**src/rtl/mux_arb_pkg.sv**
```systemverilog
// Shared definitions for the round-robin front end of the 8:1 one-bit mux.
// Contents:
//   N_REQ / SEL_W  - requester count and select width
//   arb_state_t    - arbiter state encoding
//   onehot_to_idx  - converts a one-hot vector to its bit index
package mux_arb_pkg;

    localparam int unsigned N_REQ = 8;
    localparam int unsigned SEL_W = 3;

    typedef enum logic {
        IDLE  = 1'b0,
        GRANT = 1'b1
    } arb_state_t;

    // Index of the set bit; a zero vector yields 0.
    function automatic logic [SEL_W-1:0] onehot_to_idx(input logic [N_REQ-1:0] oh);
        logic [SEL_W-1:0] idx;
        idx = '0;
        for (int unsigned i = 0; i < N_REQ; i++) begin
            if (oh[i]) idx = idx | SEL_W'(i);
        end
        return idx;
    endfunction

endpackage

```
**src/rtl/rr_pick.sv**
```systemverilog
// Combinational rotating priority encoder.
// Picks the first set bit of (req & ~mask) scanning ptr, ptr+1, ... ptr+7 mod 8.
// Ports:
//   req   in  8  request vector
//   ptr   in  3  highest-priority index
//   mask  in  8  bits excluded from this decision
//   found out 1  at least one eligible request
//   idx   out 3  selected index (valid when found)
module rr_pick
    import mux_arb_pkg::*;
(
    input  logic [N_REQ-1:0] req,
    input  logic [SEL_W-1:0] ptr,
    input  logic [N_REQ-1:0] mask,
    output logic             found,
    output logic [SEL_W-1:0] idx
);

    logic [N_REQ-1:0]   elig;
    logic [2*N_REQ-1:0] dbl;
    logic [N_REQ-1:0]   rot;
    logic [N_REQ-1:0]   first;

    always_comb begin
        elig  = req & ~mask;
        // Rotate so that bit 0 of rot corresponds to index ptr.
        dbl   = {elig, elig};
        rot   = dbl[{1'b0, ptr} +: N_REQ];
        // Isolate the lowest set bit of the rotated vector.
        first = rot & (~rot + N_REQ'(1));
        found = |rot;
        // Adding ptr back undoes the rotation; 3-bit wrap gives the mod 8.
        idx   = ptr + onehot_to_idx(first);
    end

endmodule

```
**src/rtl/mux_8_1_rr_arbiter.sv**
```systemverilog
// Round-robin arbiter driving the select lines of the cascaded 8:1 mux.
// Grants one requester at a time, forces rotation after MAX_HOLD cycles
// while others are waiting (MAX_HOLD = 0 disables the limit).
// Ports:
//   clk       in  1  clock, rising edge
//   rst_n     in  1  synchronous active-low reset
//   req       in  8  per-source request (bit k <-> mux input Ik)
//   gnt       out 8  registered one-hot grant, zero when idle
//   S0,S1,S2  out 1  registered mux select, {S2,S1,S0} = granted index
//   valid     out 1  a grant is active
//   busy      out 1  a grant is active and another request is pending
module mux_8_1_rr_arbiter
    import mux_arb_pkg::*;
#(
    parameter int unsigned MAX_HOLD = 4
) (
    input  logic             clk,
    input  logic             rst_n,
    input  logic [N_REQ-1:0] req,
    output logic [N_REQ-1:0] gnt,
    output logic             S0,
    output logic             S1,
    output logic             S2,
    output logic             valid,
    output logic             busy
);

    localparam int unsigned CNT_W = (MAX_HOLD < 2) ? 1 : $clog2(MAX_HOLD + 1);
    localparam logic [CNT_W-1:0] HOLD_MAX = CNT_W'(MAX_HOLD);

    arb_state_t       state, state_n;
    logic [N_REQ-1:0] gnt_n;
    logic [SEL_W-1:0] sel, sel_n;
    logic [SEL_W-1:0] ptr, ptr_n;
    logic [CNT_W-1:0] cnt, cnt_n;

    logic             pick_found;
    logic [SEL_W-1:0] pick_idx;
    logic             take;

    // The current grant doubles as the mask: in IDLE it is zero, and on a
    // switch it keeps the releasing/rotated-out owner out of the decision.
    rr_pick u_pick (
        .req   (req),
        .ptr   (ptr),
        .mask  (gnt),
        .found (pick_found),
        .idx   (pick_idx)
    );

    always_ff @(posedge clk) begin
        if (!rst_n) begin
            state <= IDLE;
            gnt   <= '0;
            sel   <= '0;
            ptr   <= '0;
            cnt   <= '0;
        end else begin
            state <= state_n;
            gnt   <= gnt_n;
            sel   <= sel_n;
            ptr   <= ptr_n;
            cnt   <= cnt_n;
        end
    end

    always_comb begin
        state_n = state;
        gnt_n   = gnt;
        sel_n   = sel;
        ptr_n   = ptr;
        cnt_n   = cnt;
        take    = 1'b0;

        case (state)
            IDLE: begin
                take = pick_found;
            end
            GRANT: begin
                if (req[sel]) begin
                    if (MAX_HOLD != 0 && cnt == HOLD_MAX && pick_found) begin
                        take = 1'b1;
                    end else if (cnt < HOLD_MAX) begin
                        cnt_n = cnt + CNT_W'(1);
                    end
                end else if (pick_found) begin
                    take = 1'b1;
                end else begin
                    // Select lines keep the last owner while idle.
                    state_n = IDLE;
                    gnt_n   = '0;
                    cnt_n   = '0;
                end
            end
            default: begin
                state_n = IDLE;
                gnt_n   = '0;
            end
        endcase

        if (take) begin
            state_n = GRANT;
            gnt_n   = N_REQ'(1) << pick_idx;
            sel_n   = pick_idx;
            ptr_n   = pick_idx + SEL_W'(1);
            cnt_n   = CNT_W'(1);
        end
    end

    assign {S2, S1, S0} = sel;
    assign valid        = (state == GRANT);
    assign busy         = valid && |(req & ~gnt);

endmodule

```
**config.mk**
```make
export PLATFORM = asap7
export DESIGN_NAME = mux_8_1_rr_arbiter
export DESIGN_NICKNAME = d
export VERILOG_FILES = /design/src/rtl/mux_arb_pkg.sv /design/src/rtl/rr_pick.sv /design/src/rtl/mux_8_1_rr_arbiter.sv
export SDC_FILE = /design/constraint.sdc
export NUM_CORES = 1
export LEC_CHECK = 0
export BUFFER_PORTS_ARGS = -buffer_cell BUFx4_ASAP7_75t_R
export CORE_MARGIN = 0.5
export CORE_UTILIZATION = 53
export CORNER = TC
export DETAILED_ROUTE_END_ITERATION = 12
export PLACE_DENSITY_LB_ADDON = 0.08
export SYNTH_ARGS = -nofsm -noshare
export SYNTH_HDL_FRONTEND = slang
export SYNTH_SLANG_ARGS = --single-unit
```
**constraint.sdc**
```tcl
# times in ps, capacitances in fF
create_clock -name clk -period 465 [get_ports clk]
set_input_delay 93 -clock clk [delete_from_list [all_inputs] [get_ports clk]]
set_output_delay 93 -clock clk [all_outputs]
set_load 0.5 [all_outputs]
```
After elaboration in Yosys (flattened, before gate mapping)
Index checks and enable logic that the tools add are counted.
{"block": "op_classes", "addsub": 4, "n_mul": 0, "n_div": 0, "magnitude_cmp": 2, "n_eq_ne": 9, "shift": 2, "muxes": 26, "bitwise": 6, "reduce_logical": 9}
{"operator": "two-way mux 8 bit", "n": 4}
{"operator": "two-way mux 3 bit", "n": 8}
{"operator": "bitwise AND 8 bit", "n": 2}
{"operator": "inverter 8 bit", "n": 2}
{"operator": "OR reduction 8 bit", "n": 2}
{"operator": "indexed part select 16 x 4 -> 8 bit", "n": 1}
{"operator": "two-way mux 1 bit", "n": 10}
{"operator": "adder 8 x 1 -> 8 bit (second input constant)", "n": 1}
{"operator": "AND reduction 4 bit", "n": 2}
{"operator": "left shift 1 x 3 -> 8 bit (first input constant)", "n": 1}
{"operator": "adder 3 x 1 -> 3 bit (second input constant)", "n": 2}
{"operator": "!= test 2 x 1 -> 1 bit (second input constant)", "n": 3}
{"operator": "< comparator 3 x 4 -> 1 bit (second input constant)", "n": 1}
{"operator": "two-way mux 2 bit", "n": 2}
{"operator": "!= test 2 bit (second input constant)", "n": 2}
{"operator": "adder 3 bit", "n": 1}
{"operator": "binary-select mux 1 bit (select 3 bit)", "n": 1}
{"operator": "equality test 3 bit (second input constant)", "n": 1}
{"operator": "< comparator 3 bit (second input constant)", "n": 1}
{"operator": "!= test 3 x 1 -> 1 bit (second input constant)", "n": 1}
{"operator": "!= test 3 x 2 -> 1 bit (second input constant)", "n": 1}
{"operator": "!= test 3 bit (second input constant)", "n": 1}
{"operator": "AND reduction 3 bit", "n": 1}
{"operator": "logical AND 1 bit", "n": 2}
{"operator": "4 further kinds", "n": 5}
{"block": "word_totals", "register_bits": 18, "latch_bits": 0, "ramBits": 0, "romBits": 0, "input_bits": 10, "out_inout_bits": 13, "elab_cells": 64, "mem_count": 0}

Logic depth before layout (Yosys ltp)
Gate-level depths: netlist of run 1.
{"block": "depth", "ltp_word": 16, "ltp_mapped": 15, "depth_no_buf": 13}

Cells and area by module
A second synthesis of run 1 with hierarchy kept.
{"block": "unflattened", "hier_cells": 216, "area_unflattened_um2": 24.349}
{"mod": "mux_8_1_rr_arbiter", "n_inst": 1, "cells_each": 121, "area_per_inst_um2": 14.915, "seq_area_each_um2": 5.249}
{"mod": "rr_pick", "n_inst": 1, "cells_each": 95, "area_per_inst_um2": 9.433, "seq_area_each_um2": 0.000}

Worst setup path before layout of run 1
No wires, ideal clock.
{"block": "synth_path", "kind": "input -> register", "start": "input req[3]", "end": "register gnt[2]", "setup_ps": 21.3, "t_arrival_ps": 441.0, "t_required_ps": 443.7, "slack_ps": 2.7, "cell_stages": 13, "n_path_buf": 0, "cell_sequence": "AND2x2 -> AOI211x1 -> OR3x1 -> OA211x2 -> OA211x2 -> AOI21x1 -> NOR2x1 -> FAx1 -> XOR2x2 -> XNOR2x2 -> INVx1 -> OR4x1 -> AOI21x1"}
{"block": "synth_via", "elab_chain_len": 15, "elab_cells_between_ends": 27, "classes_between": "2 x add/sub; 2 x eq/ne; 2 x shift; 14 x mux; 3 x bitwise; 4 x reduce/logical"}
{"element": "from (decl)", "line": "mux_8_1_rr_arbiter.sv:19", "source": "input logic [N_REQ-1:0] req,"}
{"element": "bitwise AND 8 bit", "line": "rr_pick.sv:25", "source": "elig = req & ~mask;"}
{"element": "indexed part select 16 x 4 -> 8 bit", "line": "rr_pick.sv:28", "source": "rot = dbl[{1'b0, ptr} +: N_REQ];"}
{"element": "inverter 8 bit", "line": "rr_pick.sv:30", "source": "first = rot & (~rot + N_REQ'(1));"}
{"element": "adder 8 x 1 -> 8 bit", "line": "rr_pick.sv:30"}
{"element": "bitwise AND 8 bit", "line": "rr_pick.sv:30"}
{"element": "two-way mux 1 bit", "line": "mux_arb_pkg.sv:21", "source": "if (oh[i]) idx = idx | SEL_W'(i);"}
{"element": "two-way mux 2 bit (2 in a row)", "line": "mux_arb_pkg.sv:21"}
{"element": "two-way mux 3 bit (4 in a row)", "line": "mux_arb_pkg.sv:21"}
{"element": "adder 3 bit", "line": "rr_pick.sv:33", "source": "idx = ptr + onehot_to_idx(first);"}
{"element": "left shift 1 x 3 -> 8 bit", "line": "mux_8_1_rr_arbiter.sv:103", "source": "gnt_n = N_REQ'(1) << pick_idx;"}
{"element": "two-way mux 8 bit", "line": "mux_8_1_rr_arbiter.sv:101", "source": "if (take) begin"}
{"element": "to (signal assigned)", "line": "mux_8_1_rr_arbiter.sv:60", "source": "gnt <= gnt_n;"}
{"element": "to (decl)", "line": "mux_8_1_rr_arbiter.sv:20", "source": "output logic [N_REQ-1:0] gnt,"}
Parallel ways exist; a longest one is shown, timed or not. The select of a mux whose other input is x is not followed.
A chain may end at the register's enable or synchronous reset.

Worst setup path in the final report of run 1
{"block": "layout_path", "start": "register ptr[0]", "end": "register ptr[2]"}
{"block": "layout_via", "elab_chain_len": 13, "elab_cells_between_ends": 19, "classes_between": "3 x add/sub; 1 x shift; 11 x mux; 2 x bitwise; 2 x reduce/logical"}
{"element": "from (decl)", "line": "mux_8_1_rr_arbiter.sv:34", "source": "logic [SEL_W-1:0] ptr, ptr_n;"}
{"element": "from (signal assigned)", "line": "mux_8_1_rr_arbiter.sv:62", "source": "ptr <= ptr_n;"}
{"element": "indexed part select 16 x 4 -> 8 bit", "line": "rr_pick.sv:28"}
{"element": "inverter 8 bit", "line": "rr_pick.sv:30"}
{"element": "adder 8 x 1 -> 8 bit", "line": "rr_pick.sv:30"}
{"element": "bitwise AND 8 bit", "line": "rr_pick.sv:30"}
{"element": "two-way mux 1 bit", "line": "mux_arb_pkg.sv:21"}
{"element": "two-way mux 2 bit (2 in a row)", "line": "mux_arb_pkg.sv:21"}
{"element": "two-way mux 3 bit (4 in a row)", "line": "mux_arb_pkg.sv:21"}
{"element": "adder 3 bit", "line": "rr_pick.sv:33"}
{"element": "adder 3 x 1 -> 3 bit", "line": "mux_8_1_rr_arbiter.sv:105", "source": "ptr_n = pick_idx + SEL_W'(1);"}
Parallel ways exist; a longest one is shown, timed or not.

==> results of run 1 <==
[placed cells by master, fill, tap and decap left out]
master / n
AND2x2_ASAP7_75t_R: 12
AND3x1_ASAP7_75t_R: 5
AND3x2_ASAP7_75t_R: 1
AND4x1_ASAP7_75t_R: 5
AND4x2_ASAP7_75t_R: 2
AND5x2_ASAP7_75t_R: 1
AO21x1_ASAP7_75t_R: 8
AO221x1_ASAP7_75t_R: 1
AO221x2_ASAP7_75t_R: 1
AO32x1_ASAP7_75t_R: 1
AO32x2_ASAP7_75t_R: 2
AOI211x1_ASAP7_75t_R: 5
AOI21x1_ASAP7_75t_R: 8
BUFx2_ASAP7_75t_R: 4
BUFx3_ASAP7_75t_R: 34
BUFx4_ASAP7_75t_R: 22
BUFx4f_ASAP7_75t_R: 1
BUFx6f_ASAP7_75t_R: 2
DFFHQNx1_ASAP7_75t_R: 18
FAx1_ASAP7_75t_R: 1
INVx1_ASAP7_75t_R: 22
INVx2_ASAP7_75t_R: 1
INVx3_ASAP7_75t_R: 1
NAND2x1_ASAP7_75t_R: 12
NAND3x1_ASAP7_75t_R: 9
NOR2x1_ASAP7_75t_R: 8
NOR3x1_ASAP7_75t_R: 10
OA211x2_ASAP7_75t_R: 21
OA21x2_ASAP7_75t_R: 5
OAI21x1_ASAP7_75t_R: 2
OR2x2_ASAP7_75t_R: 1
OR2x4_ASAP7_75t_R: 1
OR3x1_ASAP7_75t_R: 18
OR3x2_ASAP7_75t_R: 1
OR4x1_ASAP7_75t_R: 6
XNOR2x2_ASAP7_75t_R: 4
XOR2x2_ASAP7_75t_R: 1
[power by group]
part | internal, W | total [W] | switching [W] | leakage, nW
clock | 0.0000106 | 0.0000250 | 0.0000144 | 0.341
sequential | 0.0000726 | 0.0000904 | 0.0000178 | 4.03
combinational | 0.000221 | 0.000420 | 0.000199 | 22.2
[repair_timing]
action	CTS	global route
hold endpoints to repair	0	0
pin swaps	10	5
setup buffers	2	3
cloned	2	1
gates resized for setup	2	1
endpoints found under the setup margin	7	10
[kinds of logic after synthesis]
family / Yosys count
XOR/XNOR: 5
AND/OR/NAND/NOR: 92
buffers and inverters: 33
AO/OA/AOI/OAI: 54
flip-flops: 18
adder cells (fa/ha/maj): 1
[per-stage QoR]
stage	area [um2]	hold WS, ps	setup TNS (ps)
floorplan	24.9	62.0	0
global placement	30.0	68.6	-310
detailed placement	30.0	70.1	-361
CTS	30.7	70.4	-20.8
global route	31.0	73.4	-129
finish	31.0	69.8	-31.9
[how the worst max path moves through the flow]
stage | slack, ps | endpoint | start
final | -10 | ptr[2]$_SDFFE_PN0P_ | ptr[0]$_SDFFE_PN0P_
after global routing | -23 | ptr[2]$_SDFFE_PN0P_ | ptr[0]$_SDFFE_PN0P_
after CTS | -6 | ptr[2]$_SDFFE_PN0P_ | ptr[0]$_SDFFE_PN0P_
after detailed placement | -42 | gnt[2]$_SDFFE_PN0P_ | req[3]
after global placement | -36 | gnt[2]$_SDFFE_PN0P_ | req[3]
after floorplan | 3 | gnt[2]$_SDFFE_PN0P_ | req[3]
[cell type report]
| type | instances | area [um2] | share of cell area |
|---|---|---|---|
| Tap cell | 50 | 1.46 | 0.0470 |
| Timing Repair Buffer | 59 | 5.58 | 0.180 |
| Clock buffer | 4 | 0.335 | 0.0108 |
| Sequential cell | 18 | 5.25 | 0.169 |
| Multi-Input combinational cell | 152 | 17.3 | 0.558 |
| Inverter | 24 | 1.09 | 0.0352 |
[worst reg2reg max path, delay by kind of cell, from the launching register on]
family	cells	stage delay [ps]
simple gates	5	120
compound gates	4	134
buf+inv	1	37
xor+xnor	2	75
fa+ha+maj	1	27
flops	1	70
[flip-flops by register name, indices dropped and copies added (netlist names)]
signal	count
gnt	8
cnt	3
ptr	3
sel	3
valid	1
[layer usage]
metal,vias up,track usage,part of all wire
M3,109,0.240,0.52
M6,0,0,0
M2,1131,0.253,0.38
M1,844,-,-
M5,0,0.0324,0.036
M4,25,0.0182,0.062
M7,-,0,0
==> summary.json, run 1 <==
{
  "run_status": "finished, violations left",
  "failed_checks": "negative setup slack",
  "yosys-top-cells-count": "23 x INVx1_ASAP7_75t_R, 21 x OA211x2_ASAP7_75t_R, 18 x DFFHQNx1_ASAP7_75t_R, 18 x OR3x1_ASAP7_75t_R",
  "cts_tree": "built",
  "worst_slew_pin_slew_ps": 96.5,
  "path_max_fanout": 10,
  "maximum_clock_frequency_ghz": 2.10,
  "crit_top_cell": "OA211x2_ASAP7_75t_R",
  "area.growth.synth_to_final_pct": 24.6,
  "reg2reg_setup_slack_ps": -10,
  "synth.lib_cells_used.distinct": 36,
  "pin_count": 23,
  "clock_latency_late_sink_ps": 46,
  "wirelength_um": 533,
  "power.density_nw_per_um2": 17300,
  "worst-endpoint-required_ps": 498,
  "unrepaired_setup_endpoints_after_global_routing": "true",
  "setup_violations": 5,
  "combinational_family_with_the_most_area_after_synthesis": "simple AND/OR/NAND/NOR gates",
  "detailroute.wirelength.m4_um": 33,
  "synth-compound-area-share": 0.256,
  "first_global_vias": 2022,
  "cts.clk_slew.worst_paths_ps": 32,
  "detailroute.wirelength.m3_um": 275,
  "postSynthNetCount": 214,
  "slowest_stage": "DFFHQNx1_ASAP7_75t_R",
  "critical_path.startpoint_type": "flip-flop",
  "asyncSetResetFlopFracSynth": 0,
  "post-route-worst-setup-slack_ps": -10.2,
  "die_x_um": 7.85,
  "grt_first_pass_wirelength_um": 872,
  "leading_register_cell_type_out_of_synthesis": "DFFHQNx1_ASAP7_75t_R",
  "postCtsHoldBufs": 0,
  "final_nets": 269,
  "worst_case_clock_skew_ps": 3.77,
  "r2r-end": "ptr[2]$_SDFFE_PN0P_",
  "worst-r2r-cell-count": 13,
  "grt_use_total": 0.113,
  "placeableCoreArea_um2": 45.9,
  "route.antenna.remaining_nets": 0,
  "placement_rows": 25,
  "whs_path_depth": 1,
  "die-area_um2": 61.7,
  "root_buffer_master": "BUFx2_ASAP7_75t_R",
  "timing.final.crit_period_ps": 475,
  "timing.critical_path.arrival_ps": 509,
  "number_of_buffer_and_inverter_stages_on_the_critical_path": 1,
  "gpl.final_weighted_congestion": 0.561,
  "relative_slew_slack": 0.698,
  "clock_sinks": 18,
  "synth-xor-area-share": 0.0322,
  "max_cap_viol_count": 0,
  "regToRegStartpoint": "ptr[0]$_SDFFE_PN0P_",
  "syn-cell-area_um2": 24.9,
  "wirelength_m2_um": 204,
  "area_leader_netlist": "DFFHQNx1_ASAP7_75t_R",
  "grt_start_max_net_pins": 22,
  "synthSimpleGateAreaFrac": 0.398,
  "synth_seq_cells": 18,
  "ys_warn_count": 1,
  "wl_per_cell_um": 1.74,
  "critical_path_class": "flip-flop to flip-flop",
  "path_delay_family": "compound AO/OA/AOI/OAI gates",
  "synth_top_cell_area_share": 0.211,
  "cell_by_cell_listing_of_the_critical_path": "BUFx3 -> OA211x2 -> OR3x1 -> OA211x2 -> OA211x2 -> AOI21x1 -> NOR2x1 -> FAx1 -> XOR2x2 -> XNOR2x2 -> NOR2x1 -> NAND3x1 -> AND4x1",
  "setup.worst_path.end_class": "flip-flop",
  "grt_overflow_total": 0,
  "cellLeakagePower_nw": 26.6,
  "ys_top_cells_by_area": "DFFHQNx1_ASAP7_75t_R 21%, OA211x2_ASAP7_75t_R 9.8%, NOR3x1_ASAP7_75t_R 6.4%, OR3x1_ASAP7_75t_R 6.3%, NAND3x1_ASAP7_75t_R 5.8%",
  "antenna_cells_inserted": 0,
  "post-synth-top-count-cell": "INVx1_ASAP7_75t_R",
  "maximum_single_stage_delay_on_the_critical_path_ps": 70,
  "final_std_cells_w_o_fill": 307,
  "fin_total_pwr_w": 0.000536,
  "detailedRoute.firstIterationViolations": 26,
  "vdd.ir_drop.worst_mv": 3.91,
  "detail_route.vias_per_cell": 6.87,
  "syn_avg_cell_area_um2": 0.123,
  "worst-path-stages": 13,
  "yosysSeqAreaShare": 0.211,
  "starting_density_of_the_core": 0.542,
  "htree_num_levels": 1,
  "dp_worst_setup_slack_ps": -42.0,
  "drc": 0,
  "timing.final.hold_violations": 0,
  "synthCells": 203,
  "buffer_ports.inserted": 22,
  "hold-path-endpoint": "sel[0]$_SDFFE_PN0P_",
  "cts_buffers": 3,
  "final_util": 0.676,
  "number_of_instances_in_the_placed_design": 295,
  "timing.final.crit_share": 1.02,
  "dp_hpwl_um": 416,
  "die-height_um": 7.85,
  "yosys.area_share.adder": 0.00820,
  "num_vias": 2109,
  "cts-root-to-sink-buffers": 2,
  "final_layout_size_suffix_gt1_frac": 0.459,
  "first_pass_iters": 4,
  "timing_max_transition_violations_final": 0,
  "holdCritPathClass": "flip-flop to flip-flop",
  "layout.filler_cells": 249,
  "min_from": "sel[0]$_SDFFE_PN0P_"
}
Note: power is estimated with default switching activity, not from simulation.
==> inputs of run 2 (changes only) <==
--- a/config.mk
+++ b/config.mk
@@ -11,6 +11,7 @@
 export CORNER = TC
 export DETAILED_ROUTE_END_ITERATION = 12
 export PLACE_DENSITY_LB_ADDON = 0.08
+export SETUP_SLACK_MARGIN = 15.0
 export SYNTH_ARGS = -nofsm -noshare
 export SYNTH_HDL_FRONTEND = slang
 export SYNTH_SLANG_ARGS = --single-unit
==> summary.json, run 2 (synthesis gave the netlist of run 1 again) <==
{
  "run_status": "finished, violations left",
  "failed_checks": "negative setup slack",
  "root_buffer_master": "BUFx2_ASAP7_75t_R",
  "timing.final.crit_share": 1.02,
  "post-route-worst-setup-slack_ps": -7.59,
  "gpl.final_weighted_congestion": 0.563,
  "critical_path.startpoint_type": "flip-flop",
  "slowest_stage": "DFFHQNx1_ASAP7_75t_R",
  "layout_common_cells": "33 x BUFx3_ASAP7_75t_R, 22 x INVx1_ASAP7_75t_R, 21 x OA211x2_ASAP7_75t_R, 21 x BUFx4_ASAP7_75t_R",
  "dp_hpwl_um": 431,
  "setup_tns_ps": -21.5,
  "maximum_clock_frequency_ghz": 2.12,
  "relative_slew_slack": 0.741,
  "starting_density_of_the_core": 0.542,
  "cts.clk_slew.worst_paths_ps": 29,
  "placement_rows": 25,
  "final_util": 0.697,
  "final_layout_size_suffix_gt1_frac": 0.483,
  "timing.critical_path.arrival_ps": 503,
  "layout.filler_cells": 241,
  "vdd.ir_drop.worst_mv": 4.02,
  "fin_total_pwr_w": 0.000556,
  "die-area_um2": 61.7,
  "pin_count": 23,
  "path_delay_family": "compound AO/OA/AOI/OAI gates",
  "postCtsHoldBufs": 0,
  "seq_area_um2": 5.25,
  "power.share.switching": 0.435,
  "placeableCoreArea_um2": 45.9,
  "largest_register": "gnt",
  "worst_slew_pin_slew_ps": 83.0,
  "detailedRoute.firstIterationViolations": 30,
  "holdCritPathClass": "flip-flop to flip-flop",
  "detailroute.wirelength.m4_um": 44,
  "first_global_vias": 1967,
  "path_max_fanout": 7,
  "grt_start_max_net_pins": 23,
  "worst_case_clock_skew_ps": 3.18,
  "clock_latency_late_sink_ps": 44,
  "intPower_w": 0.000314,
  "combinationalPowerShare": 0.800,
  "grt_use_total": 0.113,
  "first_pass_iters": 4,
  "cts_tree": "built",
  "power.sequential.fraction": 0.164,
  "cts_buffers": 3,
  "cts-root-to-sink-buffers": 2,
  "placed_cell_area_um2": 30.0,
  "detailroute.wirelength.m3_um": 306,
  "buffer_ports.inserted": 22,
  "timing.final.hold_violations": 0,
  "antenna_cells_inserted": 0,
  "largest_register_ffs": 8,
  "mostFrequentLayoutCell": "BUFx3_ASAP7_75t_R",
  "wl_per_cell_um": 1.83,
  "die_x_um": 7.85,
  "finalInstanceArea_um2": 32.0,
  "detail_route.vias_per_cell": 7.11,
  "final_nets": 272,
  "wirelength_um": 566,
  "max_cap_viol_count": 0,
  "die-height_um": 7.85,
  "grt_overflow_total": 0,
  "timing_max_transition_violations_final": 0,
  "route.antenna.remaining_nets": 0,
  "clock_sinks": 18,
  "clkPwrFrac": 0.036,
  "critical_path_class": "flip-flop to flip-flop",
  "cell_by_cell_listing_of_the_critical_path": "BUFx6f -> BUFx6f -> NAND3x1 -> OA211x2 -> OR3x1 -> OA211x2 -> OA21x2 -> AOI21x1 -> NOR2x1 -> FAx1 -> XOR2x2 -> XNOR2x2 -> INVx2 -> OR4x1 -> AOI21x1",
  "multi_input_comb_area_um2": 17.9,
  "setup.worst_path.end_class": "flip-flop",
  "worst-endpoint-required_ps": 496,
  "p_sw_w": 0.000242,
  "maximum_single_stage_delay_on_the_critical_path_ps": 68,
  "area.growth.synth_to_final_pct": 28.5,
  "wirelength_m2_um": 194,
  "timing.final.crit_period_ps": 473,
  "grt_first_pass_wirelength_um": 865,
  "drc": 0,
  "unrepaired_setup_endpoints_after_global_routing": "true",
  "cellLeakagePower_nw": 27.7,
  "htree_num_levels": 1,
  "power.density_nw_per_um2": 17400,
  "setup_violations": 5,
  "num_vias": 2198,
  "number_of_buffer_and_inverter_stages_on_the_critical_path": 3
}
run 2: final cells by class:
type,instances,share of cell area
flip-flops and latches,18,0.164
inverters,24,0.0351
clock buffers,3,0.00683
repair buffers,62,0.190
well taps,50,0.0456
multi-input cells,152,0.559
run 2: worst reg2reg max path, stage by stage (launching register included):
cell	delay (ps)
DFFHQNx1_ASAP7_75t_R	68
BUFx6f_ASAP7_75t_R	28
BUFx6f_ASAP7_75t_R	20
NAND3x1_ASAP7_75t_R	8
OA211x2_ASAP7_75t_R	40
OR3x1_ASAP7_75t_R	33
OA211x2_ASAP7_75t_R	37
OA21x2_ASAP7_75t_R	27
AOI21x1_ASAP7_75t_R	18
NOR2x1_ASAP7_75t_R	17
FAx1_ASAP7_75t_R	25
XOR2x2_ASAP7_75t_R	33
XNOR2x2_ASAP7_75t_R	39
INVx2_ASAP7_75t_R	14
OR4x1_ASAP7_75t_R	40
AOI21x1_ASAP7_75t_R	14
run 2: metal layers:
metal  vias up  share of wire  GRT usage
M1         845              -          -
M2        1172           0.34      0.246
M3         146           0.54      0.247
M4          33          0.078     0.0175
M5           2          0.035     0.0287
M6           0              0          0
M7           -              0          0
run 2: timing repair:
| action | 4_1_cts | 5_1_grt |
|---|---|---|
| gates cloned | 1 | 2 |
| endpoints found under the hold margin | 0 | 0 |
| resized for setup | 4 | 9 |
| setup endpoints to repair | 11 | 13 |
| setup buffers | 4 | 4 |
| pin swaps | 18 | 23 |
run 2: worst paths after layout:
| check | startpoint | slack, ps | endpoint | depth (start not counted) |
|---|---|---|---|---|
| worst max-delay path | ptr[2]$_SDFFE_PN0P_ | -8 | gnt[0]$_SDFFE_PN0P_ | 15 |
| worst min-delay path | sel[0]$_SDFFE_PN0P_ | 69 | sel[0]$_SDFFE_PN0P_ | 1 |
| worst max register to register | ptr[2]$_SDFFE_PN0P_ | -8 | gnt[0]$_SDFFE_PN0P_ | 15 |
| worst min register to register | sel[0]$_SDFFE_PN0P_ | 69 | sel[0]$_SDFFE_PN0P_ | 1 |
run 2: stage by stage:
stage / std cells / worst slack [ps] / hold slack [ps]
floorplan: 203 / 3.59 / 62.0
global placement: 295 / -34.0 / 68.6
detailed placement: 295 / -38.1 / 68.6
CTS: 303 / -6.25 / 68.6
global route: 309 / -19.1 / 72.3
finish: 309 / -7.59 / 69.4
run 2: power groups by stage:
| stage | clock (W) | combinational (W) | sequential, W |
|---|---|---|---|
| 3_5_place_dp | 0 | 0.000406 | 0.0000909 |
| 2_1_floorplan | 0 | 0.000313 | 0.0000885 |
| 4_1_cts | 0.0000199 | 0.000421 | 0.0000890 |
| 5_1_grt | 0.0000210 | 0.000459 | 0.0000920 |
| 6_report | 0.0000200 | 0.000444 | 0.0000913 |
| 3_3_place_gp | 0 | 0.000400 | 0.0000905 |
